`config.mk`:
```
export PLATFORM = asap7
export DESIGN_NAME = imem_arbiter
export DESIGN_NICKNAME = d
export VERILOG_FILES = /design/src/rtl/imem_arbiter.sv
export SDC_FILE = /design/constraint.sdc
export NUM_CORES = 1
export LEC_CHECK = 0
export ABC_AREA = 1
export BUFFER_PORTS_ARGS = -buffer_cell BUFx2_ASAP7_75t_R
export CAP_MARGIN = 20
export CORE_ASPECT_RATIO = 1.75
export CORE_MARGIN = 1.2
export CORE_UTILIZATION = 52
export CORNER = TC
export DETAILED_ROUTE_END_ITERATION = 10
export PLACE_DENSITY = 0.94
export SYNTH_ARGS = -nofsm -noshare
export SYNTH_HDL_FRONTEND = slang
export SYNTH_SLANG_ARGS = --single-unit
```
`constraint.sdc`:
```
# times in ps, capacitances in fF
create_clock -name clk -period 830 [get_ports clk]
set_clock_uncertainty 15 [all_clocks]
set_input_delay 166 -clock clk [delete_from_list [all_inputs] [get_ports clk]]
set_output_delay 166 -clock clk [all_outputs]
set_load 2 [all_outputs]
```
`src/rtl/imem_arbiter.sv`:
```
// Instruction-memory port arbiter: fetch has priority, an aging counter bounds loader starvation,
// and a lock mode hands the loader exclusive ownership. Responses are registered one cycle after grant.
module imem_arbiter #(
   parameter  int unsigned DEPTH_WORDS = 64,
   parameter  int unsigned MAX_WAIT    = 4,
   localparam int unsigned IDX_W       = $clog2(DEPTH_WORDS)
) (
   input  logic             clk,
   input  logic             rst,
   input  logic             f_req,
   input  logic [31:0]      f_addr,
   output logic             f_gnt,
   output logic             f_rvalid,
   output logic [31:0]      f_rdata,
   output logic             f_err,
   input  logic             l_req,
   input  logic             l_we,
   input  logic [31:0]      l_addr,
   input  logic [31:0]      l_wdata,
   input  logic             l_lock,
   output logic             l_gnt,
   output logic             l_rvalid,
   output logic [31:0]      l_rdata,
   output logic             l_err,
   output logic             locked,
   output logic [IDX_W-1:0] mem_addr,
   output logic             mem_we,
   output logic [31:0]      mem_wdata,
   input  logic [31:0]      mem_rdata
);

   localparam int unsigned      CNT_W    = $clog2(MAX_WAIT + 1);
   localparam logic [CNT_W-1:0] MaxWaitC = CNT_W'(MAX_WAIT);
   localparam logic [31:0]      NopInsn  = 32'h0000_0013;

   typedef enum logic [0:0] {StRun, StLock} state_e;

   state_e           state_q, state_d;
   logic [CNT_W-1:0] wait_cnt_q, wait_cnt_d;
   logic             f_rvalid_q, l_rvalid_q, f_err_q, l_err_q;
   logic [31:0]      f_rdata_q, l_rdata_q;
   logic             f_bad, l_bad;

   // Misaligned, or beyond the last word (any set bit above the index field).
   function automatic logic addr_bad(input logic [31:0] a);
      return (a[1:0] != 2'b00) || ((a >> (IDX_W + 2)) != 32'd0);
   endfunction

   assign f_bad = addr_bad(f_addr);
   assign l_bad = addr_bad(l_addr);

   always_comb begin
      f_gnt = 1'b0;
      l_gnt = 1'b0;
      if (!rst) begin
         unique case (state_q)
            StRun: begin
               if (f_req && (!l_req || (wait_cnt_q != MaxWaitC))) begin
                  f_gnt = 1'b1;
               end else if (l_req) begin
                  l_gnt = 1'b1;
               end
            end
            StLock: l_gnt = l_req;
            default: ;
         endcase
      end
   end

   always_comb begin
      state_d    = state_q;
      wait_cnt_d = wait_cnt_q;
      unique case (state_q)
         StRun:   if (l_lock)  state_d = StLock;
         StLock:  if (!l_lock) state_d = StRun;
         default: state_d = StRun;
      endcase
      // Counter only ages in RUN while the loader is actually being refused.
      if ((state_q != StRun) || l_lock || !l_req || l_gnt) begin
         wait_cnt_d = '0;
      end else if (wait_cnt_q != MaxWaitC) begin
         wait_cnt_d = wait_cnt_q + CNT_W'(1);
      end
   end

   always_comb begin
      mem_addr = '0;
      if (f_gnt) begin
         mem_addr = f_addr[IDX_W+1:2];
      end else if (l_gnt) begin
         mem_addr = l_addr[IDX_W+1:2];
      end
   end

   assign mem_we    = l_gnt & l_we & ~l_bad;
   assign mem_wdata = l_wdata;

   always_ff @(posedge clk) begin
      if (rst) begin
         state_q    <= StRun;
         wait_cnt_q <= '0;
         f_rvalid_q <= 1'b0;
         l_rvalid_q <= 1'b0;
         f_rdata_q  <= '0;
         l_rdata_q  <= '0;
         f_err_q    <= 1'b0;
         l_err_q    <= 1'b0;
      end else begin
         state_q    <= state_d;
         wait_cnt_q <= wait_cnt_d;
         f_rvalid_q <= f_gnt;
         l_rvalid_q <= l_gnt;
         if (f_gnt) begin
            f_rdata_q <= f_bad ? NopInsn : mem_rdata;
            f_err_q   <= f_bad;
         end
         if (l_gnt) begin
            l_rdata_q <= (l_we || l_bad) ? 32'd0 : mem_rdata;
            l_err_q   <= l_bad;
         end
      end
   end

   assign f_rvalid = f_rvalid_q;
   assign f_rdata  = f_rdata_q;
   assign f_err    = f_err_q;
   assign l_rvalid = l_rvalid_q;
   assign l_rdata  = l_rdata_q;
   assign l_err    = l_err_q;
   assign locked   = (state_q == StLock);

endmodule

```
* Word-level counts from Yosys, hierarchy flattened
Cells that the tools add are included.
** Word-level totals
- Word-level logic and storage cells :: 40
- Bits of input ports :: 134
- Bits in registers :: 72
- Output and inout port bits :: 110
** Cells by class
- Equal/unequal tests :: 1
- Bitwise logic cells :: 4
- Add/sub/neg operators :: 1
- Muxes and demuxes :: 12
- Reductions and logical operators :: 14
** Operators with widths (count)
- two-way mux 32 bit :: 2
- nonzero test 32 bit :: 2
- two-way mux 6 bit :: 2
- logical OR 1 bit :: 7
- two-way mux 1 bit :: 7
- nonzero test 2 bit :: 2
- adder 3 x 1 -> 3 bit (second input constant) :: 1
- inequality test 3 bit (second input constant) :: 1
- bitwise AND 1 bit :: 2
- inverter 1 bit :: 2
- one-hot mux 1 bit (2 select lines) :: 1
- OR reduction 2 bit :: 1
- logical AND 1 bit :: 1
- logical NOT 1 bit :: 1

* Depth between registers and ports, before layout
Gate-level depths: netlist of the first run.
- Word-level depth :: 8
- Mapped depth :: 8
- Mapped depth without buffers :: 7

* Least setup slack after synthesis of the first run
OpenSTA, ideal clock, no wires.
- Kind :: input to output
- From :: in rst
- To :: out mem_we
- Data arrival time :: 318.5 ps
- Required time :: 649.0 ps
- Setup slack :: 330.5 ps
- Stages :: 7
- Cell sequence :: BUFx3 > INVx2 > AND2x4 > INVx2 > NOR2x2 > BUFx6f > AND3x1
** On the way
- Longest elaborated chain between the ends :: 3
** RTL lines
- start: declaration :: line 9 : input logic rst,
- two-way mux 1 bit :: line 55 : if (!rst) begin
- via l_gnt :: line 21 : output logic l_gnt,
- bitwise AND 1 bit (2 in a row) :: line 95 : assign mem_we = l_gnt & l_we & ~l_bad;
- end: declaration :: line 27 : output logic mem_we,
The timed path passes the listed nets, and every way through them passes these cells.

* Final worst setup path of the first run
- From :: in rst
- To :: out mem_we
** On the way
- Longest elaborated chain between the ends :: 3
** RTL lines (line)
- two-way mux 1 bit :: 55
- bitwise AND 1 bit (2 in a row) :: 95
No other way between the ends.

==> results.md, run 1 <==
- Worst setup path startpoint: rst
- Crit start category: primary input
- Die area: 186 um2
- Routed wire length: 1430 um
- Final net count: 807
- Syn-to-layout area delta: 19.2%
- Total Neg Setup Slack: 0 ps
- # setup viols final: 0
- Hold Crit Start: l_rdata[7]
- Post-route setup slack: 248 ps
- R2r startpoint: locked
- Relative slew slack: 35.8%
- Setup crit end kind: primary output
- Hold Crit Class: reg2reg
- Io pins: 244
- Max-cap violation count: 0
- Initial Util: 53.1%
- VDD IR-drop max: 0.682 mV
- Commonest cells after routing, fill and taps aside: BUFx2 (178), INVx1 (102), DFFHQNx1 (72), NOR2x1 (70)
- Most common cell after layout, fill and taps aside: BUFx2
- CTS Root Cell: BUFx4
- Final Hold Fails: 0
- Diode count: 0
- Yosys cell types: 23
- Fin area: 77.3 um2
- Syn nets: 681
- Syn Area/Cell: 0.119 um2
- Sequential area share after synthesis: 32.4%
- TritonCTS clock tree: built
- H-tree Lvls: 3
- Worst EP required: 649 ps
- Pre-CTS setup slack: 255 ps
- Outcome: complete, no violations
- Vias in the first global route: 5029
- GRT Util Overall: 9.32%
- Crit path time final: 582 ps
- Port Buffers: 179
- Initial DRT Pass Iterations: 4
- Post-DP Area: 75.9 um2
- Final period utilization: 70.2%
- Post_cts resized: 0
- Static leakage: 64.6 nW
- Synth Warn #: 1
- Die width: 10.8 um
- Share of post-route cells with drive strength above 1: 31.6%
- Drc violations: 0
- Actual slew at the worst max-slew pin: 205 ps
- Core ar.: 122 um2
- DR iter-0 viols: 58
- WP data arrival: 401 ps
- Power Total: 0.197 mW
- GPL Wtd Cong: 0.559
- Maximum fanout along the worst path: 36
- Pwr dens: 2550 nW/um2
- Yosys reg bits: 72
- Vias: 4864
- Clk buf depth: 2
- Hpwl dp: 1120 um
- # rows: 54
- Largest net degree at the start of global routing: 70
- Fmax: 1720 MHz
- Crit path kind: in2out
- Vias per Instance: 6.21
- Cts hold-fix bufs: 0
- Die height: 17.2 um
- CTS Sinks: 72
- Hold Path Sink: l_rdata[7]
- Worst r2r path cells: 6
- Post-CTS Repair Setup Buffers: 0
- Clock Pin Slew Worst Setup and Hold Paths: 22 ps
- Worst skew pair latency: 62 ps
- RSZ-0062 raised after global routing: no
- Wire length per cell: 1.82 um
- Flop-to-flop setup slack: 437 ps
- WHS Path Cells: 2
- Grt ovf: 0
- First-pass GRT wire length: 2280 um
- Mapped Cells: 547
- Final Max Tran Viols: 0
- Post-route ant nets: 0
- Worst r2r dst: f_rdata[12]
- Post-Syn Area: 64.9 um2
- TritonCTS Buffers: 9
-- power breakdown --
| part | leakage [nW] | internal, mW | switching (mW) |
|---|---|---|---|
| clock network | 1.62 | 0.0283 | 0.0337 |
| registers | 15.8 | 0.103 | 0.000472 |
| logic | 47.2 | 0.0118 | 0.0200 |
| total | 64.6 | 0.143 | 0.0541 |
-- Yosys cell counts (all sizes together) --
library cell    n  area, um2
NAND2          15       1.31
BUF            70       5.74
NOR2           73       6.56
OR2             2      0.175
XOR2            1      0.160
AND5            3      0.350
NAND3          61       9.78
AND2            5      0.496
AO31            1      0.233
AO21           65       5.69
AO22            6      0.787
AOI211          1      0.175
INV           105       4.64
AND3            2      0.175
AOI21          65       7.58
DFFHQN         72       21.0
-- flip-flops by register name (all words and copies together), names as in the netlist --
signal and count:
f_err 1, l_err 1, l_rvalid 1, f_rvalid 1, wait_cnt_q 3, l_rdata 32, locked 1, f_rdata 32
-- per-layer routing --
metal	wire length, um	up-vias	GRT usage [%]
M1	-	1936	-
M2	411	2411	14.9
M3	762	343	21.1
M4	125	168	3.12
M5	127	6	5.89
M6	0	0	0.100
M7	0	-	0
-- area by class of cell --
| cell class | count | area, um2 |
|---|---|---|
| Multi-Input combinational cell | 300 | 33.5 |
| Tap cell | 108 | 3.15 |
| Fill cell | 650 | 44.7 |
| Timing Repair Buffer | 185 | 13.6 |
| Clock buffer | 13 | 1.39 |
| Inverter | 105 | 4.64 |
| Sequential cell | 72 | 21.0 |
-- cells by family after synthesis --
logic type             Yosys count  synth area share, %
AO/OA/AOI/OAI                  138                 22.3
XOR/XNOR                         1                0.247
buffers and inverters          175                 16.0
flip-flops                      72                 32.4
AND/OR/NAND/NOR                161                 29.1
-- worst max-delay path, stage by stage --
cell and delay (ps):
BUFx3 17, INVx2 46, AND2x4 57, INVx2 24, NOR2x2 23, AND3x1 29
BUFx2 23
-- worst max-delay path by stage --
stage,to,slack [ps],depth (start not counted)
6_report,mem_we,248,7
5_1_grt,mem_addr[0],238,7
4_1_cts,mem_we,254,7
3_5_place_dp,mem_addr[0],255,7
3_3_place_gp,mem_we,259,7
2_1_floorplan,mem_we,330,7
-- stage by stage --
| stage | std cells | hold WS, ps | util (%) |
|---|---|---|---|
| final | 783 | 51.2 | 63.3 |
| after CTS | 783 | 51.9 | 63.3 |
| after floorplan | 547 | 49.5 | - |
| after global routing | 783 | 52.9 | 63.3 |
| after detailed placement | 770 | 51.6 | 62.2 |
| after global placement | 770 | 51.2 | 62.2 |
Note: power is estimated with default switching activity, not from simulation.
==> inputs of run 2 (changes only) <==
==> config.mk (replaced) <==
export PLATFORM = asap7
export DESIGN_NAME = imem_arbiter
export DESIGN_NICKNAME = d
export VERILOG_FILES = /design/src/rtl/imem_arbiter.sv
export SDC_FILE = /design/constraint.sdc
export NUM_CORES = 1
export LEC_CHECK = 0
export ABC_AREA = 0
export BUFFER_PORTS_ARGS = -buffer_cell BUFx2_ASAP7_75t_R
export CAP_MARGIN = 20
export CORE_ASPECT_RATIO = 1.75
export CORE_MARGIN = 1.2
export CORE_UTILIZATION = 45
export CORNER = TC
export DETAILED_ROUTE_END_ITERATION = 10
export PLACE_DENSITY = 0.9
export SYNTH_ARGS = -nofsm -noshare
export SYNTH_HDL_FRONTEND = slang
export SYNTH_SLANG_ARGS = --single-unit
==> constraint.sdc (replaced) <==
# times in ps, capacitances in fF
create_clock -name clk -period 600 [get_ports clk]
set_clock_uncertainty 15 [all_clocks]
set_input_delay 120 -clock clk [delete_from_list [all_inputs] [get_ports clk]]
set_output_delay 120 -clock clk [all_outputs]
set_load 2 [all_outputs]
==> run 2 against run 1 <==
  * Core utilization decreased by 4.5 points
  * Total power increased by 44%
  * Worst hold slack improved by 0.22 ps
  * Sequential power increased by 39%
  * Register-to-register slack got worse by 150 ps
  * Global-route usage about the same
  * Worst setup slack got worse by 100 ps
==> results.md, run 2 <==
- Yosys reg bits: 72 (unchanged)
- Syn nets: 525 (was 681)
- Actual slew at the worst max-slew pin: 215 ps (was 205 ps)
- Max-cap violation count: 0 (unchanged)
- Clk pwr share: 37.6% (was 31.4%)
- M3 WL: 666 um (was 762 um)
- Static leakage: 56.1 nW (was 64.6 nW)
- Die width: 10.3 um (was 10.8 um)
- TritonCTS Buffers: 9 (unchanged)
- Fillers: 552 (was 650)
- M4 WL: 129 um (was 125 um)
- Die area: 166 um2 (was 186 um2)
- GPL Wtd Cong: 0.561 (was 0.559)
- Synth top cells by count: INVx1 (75), DFFHQNx1 (72), AND3x1 (62) (was INVx1 (102), DFFHQNx1 (72), NOR2x1 (70))
- Core ar.: 105 um2 (was 122 um2)
- CTS Root Cell: BUFx4 (unchanged)
- Worst EP required: 465 ps (was 649 ps)
- Wire length per cell: 2.09 um (was 1.82 um)
- Synth Warn #: 1 (unchanged)
- Switching share of power: 24.1% (was 27.5%)
- Diode count: 0 (unchanged)
- # rows: 50 (was 54)
- Hpwl dp: 995 um (was 1120 um)
- Synth top area share: 43.1% (was 32.4%)
- Largest net degree at the start of global routing: 104 (was 70)
- Crit start category: register (was primary input)
- Fmax: 2200 MHz
- RSZ-0062 raised after global routing: no (unchanged)
- Syn-to-layout area delta: 26.9% (was 19.2%)
- Multi-input gate area: 19.1 um2 (was 33.5 um2)
- First-pass GRT wire length: 1990 um (was 2280 um)
- Most common cell after layout, fill and taps aside: BUFx2 (unchanged)
- CTS Sinks: 72 (unchanged)
- Pwr dens: 4580 nW/um2 (was 2550 nW/um2)
- Mapped Cells: 391 (was 547)
- Syn Area/Cell: 0.125 um2 (was 0.119 um2)
- H-tree Lvls: 3 (unchanged)
- Io pins: 244 (unchanged)
- Yosys cell types: 25 (was 23)
- Post-synth ARST share: 0% (unchanged)
- Commonest cells after routing, fill and taps aside: BUFx2 (181), INVx1 (74), DFFHQNx1 (72), AND3x1 (62), AO32x1 (38) (was BUFx2 (178), INVx1 (102), DFFHQNx1 (72), NOR2x1 (70))
- Vias in the first global route: 4081 (was 5029)
- GRT Util Overall: 9.27% (was 9.32%)
- Initial Util: 46.4% (was 53.1%)
- Crit path time final: 455 ps
- # setup viols final: 0 (unchanged)
- Post_cts resized: 0 (unchanged)
- Routed wire length: 1310 um (was 1430 um)
- Total Neg Setup Slack: 0 ps (unchanged)
- Register share of total power: 50.3% (was 52.4%)
- Cts hold-fix bufs: 0 (unchanged)
- Vias per Instance: 6.94 (was 6.21)
- Wl on M2: 379 um (was 411 um)
- Share of post-route cells with drive strength above 1: 47.4% (was 31.6%)
- WP data arrival: 320 ps (was 401 ps)
- Final Max Tran Viols: 0 (unchanged)
- Final net count: 654 (was 807)
- Sw Pwr: 0.0683 mW (was 0.0541 mW)
- Hold Crit Class: reg2reg (unchanged)
- Post-CTS Repair Setup Buffers: 0 (unchanged)
- Logic pwr share: 12.1% (was 16.1%)
- Final period utilization: 75.9%
- Port Buffers: 179 (unchanged)
- Vias: 4340 (was 4864)
- VDD IR-drop max: 2.36 mV (was 0.682 mV)
- Relative slew slack: 32.7% (was 35.8%)
- Int Power: 0.215 mW (was 0.143 mW)
- Clk buf depth: 2 (unchanged)
- Crit path kind: reg2out (was in2out)
- Post-layout util: 58.9% (was 63.3%)
- Clock Pin Slew Worst Setup and Hold Paths: 22 ps (about the same)
- Top-count cell post-synth: INVx1 (unchanged)
- Prevailing post-synth register cell: DFFHQNx1 (unchanged)
- Worst skew pair latency: 62 ps (about the same)
- Drc violations: 0 (unchanged)
- Setup crit end kind: primary output (unchanged)
- Post-route ant nets: 0 (unchanged)
- DR iter-0 viols: 100 (was 58)
- Maximum fanout along the worst path: 15 (was 36)
- Final Hold Fails: 0 (unchanged)
- Grt ovf: 0 (unchanged)
- Initial DRT Pass Iterations: 4 (unchanged)
- TritonCTS clock tree: built (unchanged)
- Post-Syn Area: 48.7 um2 (was 64.9 um2)
- Sequential area share after synthesis: 43.1% (was 32.4%)
- Register area: 21.0 um2 (unchanged)
- Die height: 16.2 um (was 17.2 um)
- Outcome: complete, no violations (unchanged)
- Top cell type by total area after synthesis: DFFHQNx1 (unchanged)
- Synth area leaders: DFFHQNx1 (43%), AND3x1 (11%), AO32x1 (9.1%) (was DFFHQNx1 (32%), NAND3x1 (15%), AOI21x1 (12%))
[run 2: cell types whose count changed after synthesis, moves of 6 or more]
cell	before	now
NOR2x1	70	0
AOI21x1	65	1
AO21x1	65	2
NAND3x1	61	0
AND3x1	2	62
AO32x1	0	38
AO32x2	0	29
INVx1	102	75
NAND2x1	15	3
OR4x1	0	11
AO22x1	6	0
[run 2: through the flow]
step	hold WS, ps	instances	power [mW]	setup WS (ps)	instance area (um2)
2_1_floorplan	49.1	391	0.173	191	48.7
3_3_place_gp	50.8	609	0.182	152	59.8
3_5_place_dp	51.4	609	0.183	151	59.8
4_1_cts	51.7	625	0.284	145	61.8
5_1_grt	54.0	625	0.290	134	61.8
6_report	51.4	625	0.283	145	61.8
[run 2: power by group through the flow]
stage                     clock network [mW]  logic [mW]  registers (mW)
after floorplan                            0      0.0243           0.149
after global placement                     0      0.0334           0.149
after detailed placement                   0      0.0340           0.149
after CTS                              0.108      0.0340           0.143
after global routing                   0.112      0.0355           0.143
final                                  0.106      0.0342           0.143
[run 2: worst max-delay path: stages, from the launching register on]
cell      delay (ps)
DFFHQNx1          73
AND2x2            34
AO31x2            22
NAND2x1           15
BUFx3             33
INVx2             20
AO32x1            35
BUFx2             24
[run 2: routing by layer]
layer / global-route usage, % / up-vias / part of all wire (%)
M5: 6.22 / 4 / 10
M7: 0 / - / 0
M6: 0.0753 / 0 / 0
M2: 15.8 / 2171 / 29
M1: - / 1618 / -
M3: 19.9 / 373 / 51
M4: 3.22 / 174 / 9.9
[run 2: worst paths after layout]
check | from | to | slack [ps] | cells after the start
max reg2reg | wait_cnt_q[0] | l_rdata[21] | 287 | 5
max | wait_cnt_q[0] | mem_addr[1] | 145 | 7
min reg2reg | f_err | f_err | 51 | 2
min | f_err | f_err | 51 | 2
[run 2: logic make-up after synthesis]
family / synth area share [%]
compound gates: 19.9
xor+xnor: 0.329
buf+inv: 17.7
flops: 43.1
simple gates: 19.0
[run 2: cell type report]
class	count	share of cell area [%]
Clock buffer	13	2.76
Sequential cell	72	34.0
Tap cell	100	4.72
Timing Repair Buffer	184	21.8
Clock inverter	3	0.401
Multi-Input combinational cell	177	30.9
Inverter	76	5.43
==> inputs of run 3 (changes only) <==
--- a/config.mk
+++ b/config.mk
@@ -10,10 +10,10 @@
 export CAP_MARGIN = 20
 export CORE_ASPECT_RATIO = 1.75
 export CORE_MARGIN = 1.2
-export CORE_UTILIZATION = 45
+export CORE_UTILIZATION = 40
 export CORNER = TC
 export DETAILED_ROUTE_END_ITERATION = 10
-export PLACE_DENSITY = 0.9
+export PLACE_DENSITY = 0.85
 export SYNTH_ARGS = -nofsm -noshare
 export SYNTH_HDL_FRONTEND = slang
 export SYNTH_SLANG_ARGS = --single-unit
==> constraint.sdc (replaced) <==
# times in ps, capacitances in fF
create_clock -name clk -period 390 [get_ports clk]
set_clock_uncertainty 15 [all_clocks]
set_input_delay 78 -clock clk [delete_from_list [all_inputs] [get_ports clk]]
set_output_delay 78 -clock clk [all_outputs]
set_load 2 [all_outputs]
==> run 3 against run 2 <==
  * Global-route usage down 0.43 points
  * Cell count up 1.3%
  * Largest cell class unchanged
  * Die area up 10%
  * Clock-buffer cell count down 2
  * Critical path type unchanged
  * Register-to-register slack worse by 200 ps
  * Critical endpoint unchanged
  * Sequential power up 53%
  * Sequential share of layout area about the same
  * Total power up 43%
==> results.md, run 3 (synthesis gave the netlist of run 2 again) <==
- Drc violations: 0 (unchanged)
- Worst skew pair latency: 62 ps (about the same)
- Register share of total power: 54.2% (was 50.3%)
- Hpwl dp: 1020 um (was 995 um)
- Final Hold Fails: 0 (unchanged)
- Post-DP Area: 60.3 um2 (was 59.8 um2)
- Pwr dens: 6550 nW/um2 (was 4580 nW/um2)
- Wire length per cell: 2.14 um (was 2.09 um)
- Max stage delay on crit path: 74 ps (was 73 ps)
- Cts hold-fix bufs: 0 (unchanged)
- Clk buf depth: 2 (unchanged)
- Outcome: complete, no violations (unchanged)
- Routed wire length: 1350 um (was 1310 um)
- Post_cts resized: 0 (unchanged)
- WHS Path Cells: 2 (unchanged)
- Final period utilization: 96.2%
- RSZ-0062 raised after global routing: no (unchanged)
- Clk pwr share: 32.6% (was 37.6%)
- Fin area: 61.8 um2 (about the same)
- Final net count: 656 (was 654)
- Die width: 10.7 um (was 10.3 um)
- Die area: 182 um2 (was 166 um2)
- Post-CTS Repair Setup Buffers: 1 (was 0)
- Post-route ant nets: 0 (unchanged)
- Crit start category: register (unchanged)
- Switching share of power: 26.5% (was 24.1%)
- Crit path buf inv count: 3 (unchanged)
- Vias in the first global route: 4177 (was 4081)
- Actual slew at the worst max-slew pin: 161 ps (was 215 ps)
- Vias per Instance: 6.82 (was 6.94)
- Fmax: 2670 MHz
- Port Buffers: 179 (unchanged)
- H-tree Lvls: 3 (unchanged)
- Logic pwr share: 13.2% (was 12.1%)
- Core ar.: 118 um2 (was 105 um2)
- Int Power: 0.297 mW (was 0.215 mW)
- TritonCTS clock tree: built (unchanged)
- GRT Util Overall: 8.85% (was 9.27%)
- Initial DRT Pass Iterations: 4 (unchanged)
- Worst r2r path cells: 5 (unchanged)
- Initial Util: 41.2% (was 46.4%)
- Maximum fanout along the worst path: 7 (was 15)
- Io pins: 244 (unchanged)
- Grt ovf: 0 (unchanged)
- Diode count: 0 (unchanged)
- Power Total: 0.405 mW (was 0.283 mW)
- First-pass GRT wire length: 2010 um (was 1990 um)
- TritonCTS Buffers: 9 (unchanged)
- Final cell count without fillers: 633 (was 625)
- Syn-to-layout area delta: 27.0% (was 26.9%)
- Worst EP required: 297 ps (was 465 ps)
- Critical-path cell list: INVx1 > AO31x2 > NAND2x1 > INVx2 > AO32x1 > BUFx2 (was AND2x2 > AO31x2 > NAND2x1 > BUFx3 > INVx2 > AO32x1 > BUFx2)
- Most common cell after layout, fill and taps aside: BUFx2 (unchanged)
- Static leakage: 55.9 nW (was 56.1 nW)
- CTS Sinks: 72 (unchanged)
- Clock Pin Slew Worst Setup and Hold Paths: 23 ps (was 22 ps)
- Vias: 4318 (was 4340)
- GPL Wtd Cong: 0.562 (was 0.561)
- Total Neg Setup Slack: 0 ps (unchanged)
- Crit path kind: reg2out (unchanged)
- Inst Count DP: 616 (was 609)
- Relative slew slack: 49.6% (was 32.7%)
- Final Max Tran Viols: 0 (unchanged)
- Commonest cells after routing, fill and taps aside: BUFx2 (181), INVx1 (74), DFFHQNx1 (72), AND3x1 (62), AO32x1 (38) (unchanged)
- CP max stage cell: DFFHQNx1 (unchanged)
- Max-cap violation count: 0 (unchanged)
- M3 WL: 688 um (was 666 um)
- Die height: 17.0 um (was 16.2 um)
- Largest net degree at the start of global routing: 104 (unchanged)
- # setup viols final: 0 (unchanged)
- Wl on M2: 389 um (was 379 um)
- Share of post-route cells with drive strength above 1: 47.6% (was 47.4%)
- Hold Crit Class: in2reg (was reg2reg)
- Sw Pwr: 0.107 mW (was 0.0683 mW)
- Setup crit end kind: primary output (unchanged)
- DR iter-0 viols: 61 (was 100)
- CTS Root Cell: BUFx4 (unchanged)
- Post-layout util: 52.3% (was 58.9%)
- # rows: 53 (was 50)
- VDD IR-drop max: 1.60 mV (was 2.36 mV)
- Critical path's top delay family: flip-flops (was buffers and inverters)
- WP data arrival: 282 ps (was 320 ps)
- M4 WL: 145 um (was 129 um)
- Crit path time final: 375 ps
- Critical path depth: 6 (was 7)
[run 3: cell count changes in the layout (fill, tap and decap cells not counted)]
cell / previous run / this run
BUFx6f: 0 / 1
INVx3: 2 / 4
BUFx24: 1 / 0
[run 3: worst paths after layout]
| path | startpoint | endpoint | slack (ps) |
|---|---|---|---|
| worst min register to register | l_rdata[23] | l_rdata[23] | 52 |
| worst min-delay path | l_lock | locked | 18 |
| worst max register to register | wait_cnt_q[2] | l_rdata[7] | 85 |
| worst max-delay path | wait_cnt_q[2] | mem_addr[1] | 15 |
[run 3: power by group through the flow]
| stage | clock, mW | sequential (mW) | combinational [mW] |
|---|---|---|---|
| 2_1_floorplan | 0 | 0.229 | 0.0373 |
| 5_1_grt | 0.140 | 0.219 | 0.0555 |
| 4_1_cts | 0.133 | 0.219 | 0.0532 |
| 3_3_place_gp | 0 | 0.229 | 0.0520 |
| 3_5_place_dp | 0 | 0.229 | 0.0529 |
| 6_report | 0.132 | 0.219 | 0.0534 |
[run 3: through the flow]
| step | worst slack (ps) | hold slack [ps] |
|---|---|---|
| 2_1_floorplan | 65.2 | 49.1 |
| 3_3_place_gp | 29.6 | 51.4 |
| 3_5_place_dp | 24.7 | 52.2 |
| 4_1_cts | 13.1 | 16.8 |
| 5_1_grt | 2.98 | 14.8 |
| 6_report | 14.9 | 18.4 |
[run 3: area by class of cell]
cell class	instances	area, um2
Fill cell	634	56.4
Sequential cell	72	21.0
Multi-Input combinational cell	177	19.1
Timing Repair Buffer	186	13.8
Inverter	76	3.35
Tap cell	106	3.09
Clock buffer	11	1.06
Clock inverter	5	0.394
[run 3: routing by layer]
metal | vias to the layer above | GRT usage (%)
M1 | 1622 | -
M2 | 2174 | 14.7
M3 | 363 | 19.4
M4 | 157 | 3.48
M5 | 2 | 5.40
M6 | 0 | 0.0712
M7 | - | 0
[run 3: worst register-to-register path, delay by kind of cell, from the launching register on]
family / cells / stage delay [ps]
buffers and inverters: 2 / 88
DFF: 1 / 73
and+or+nand+nor: 1 / 67
AOI/OAI and AO/OA: 2 / 51
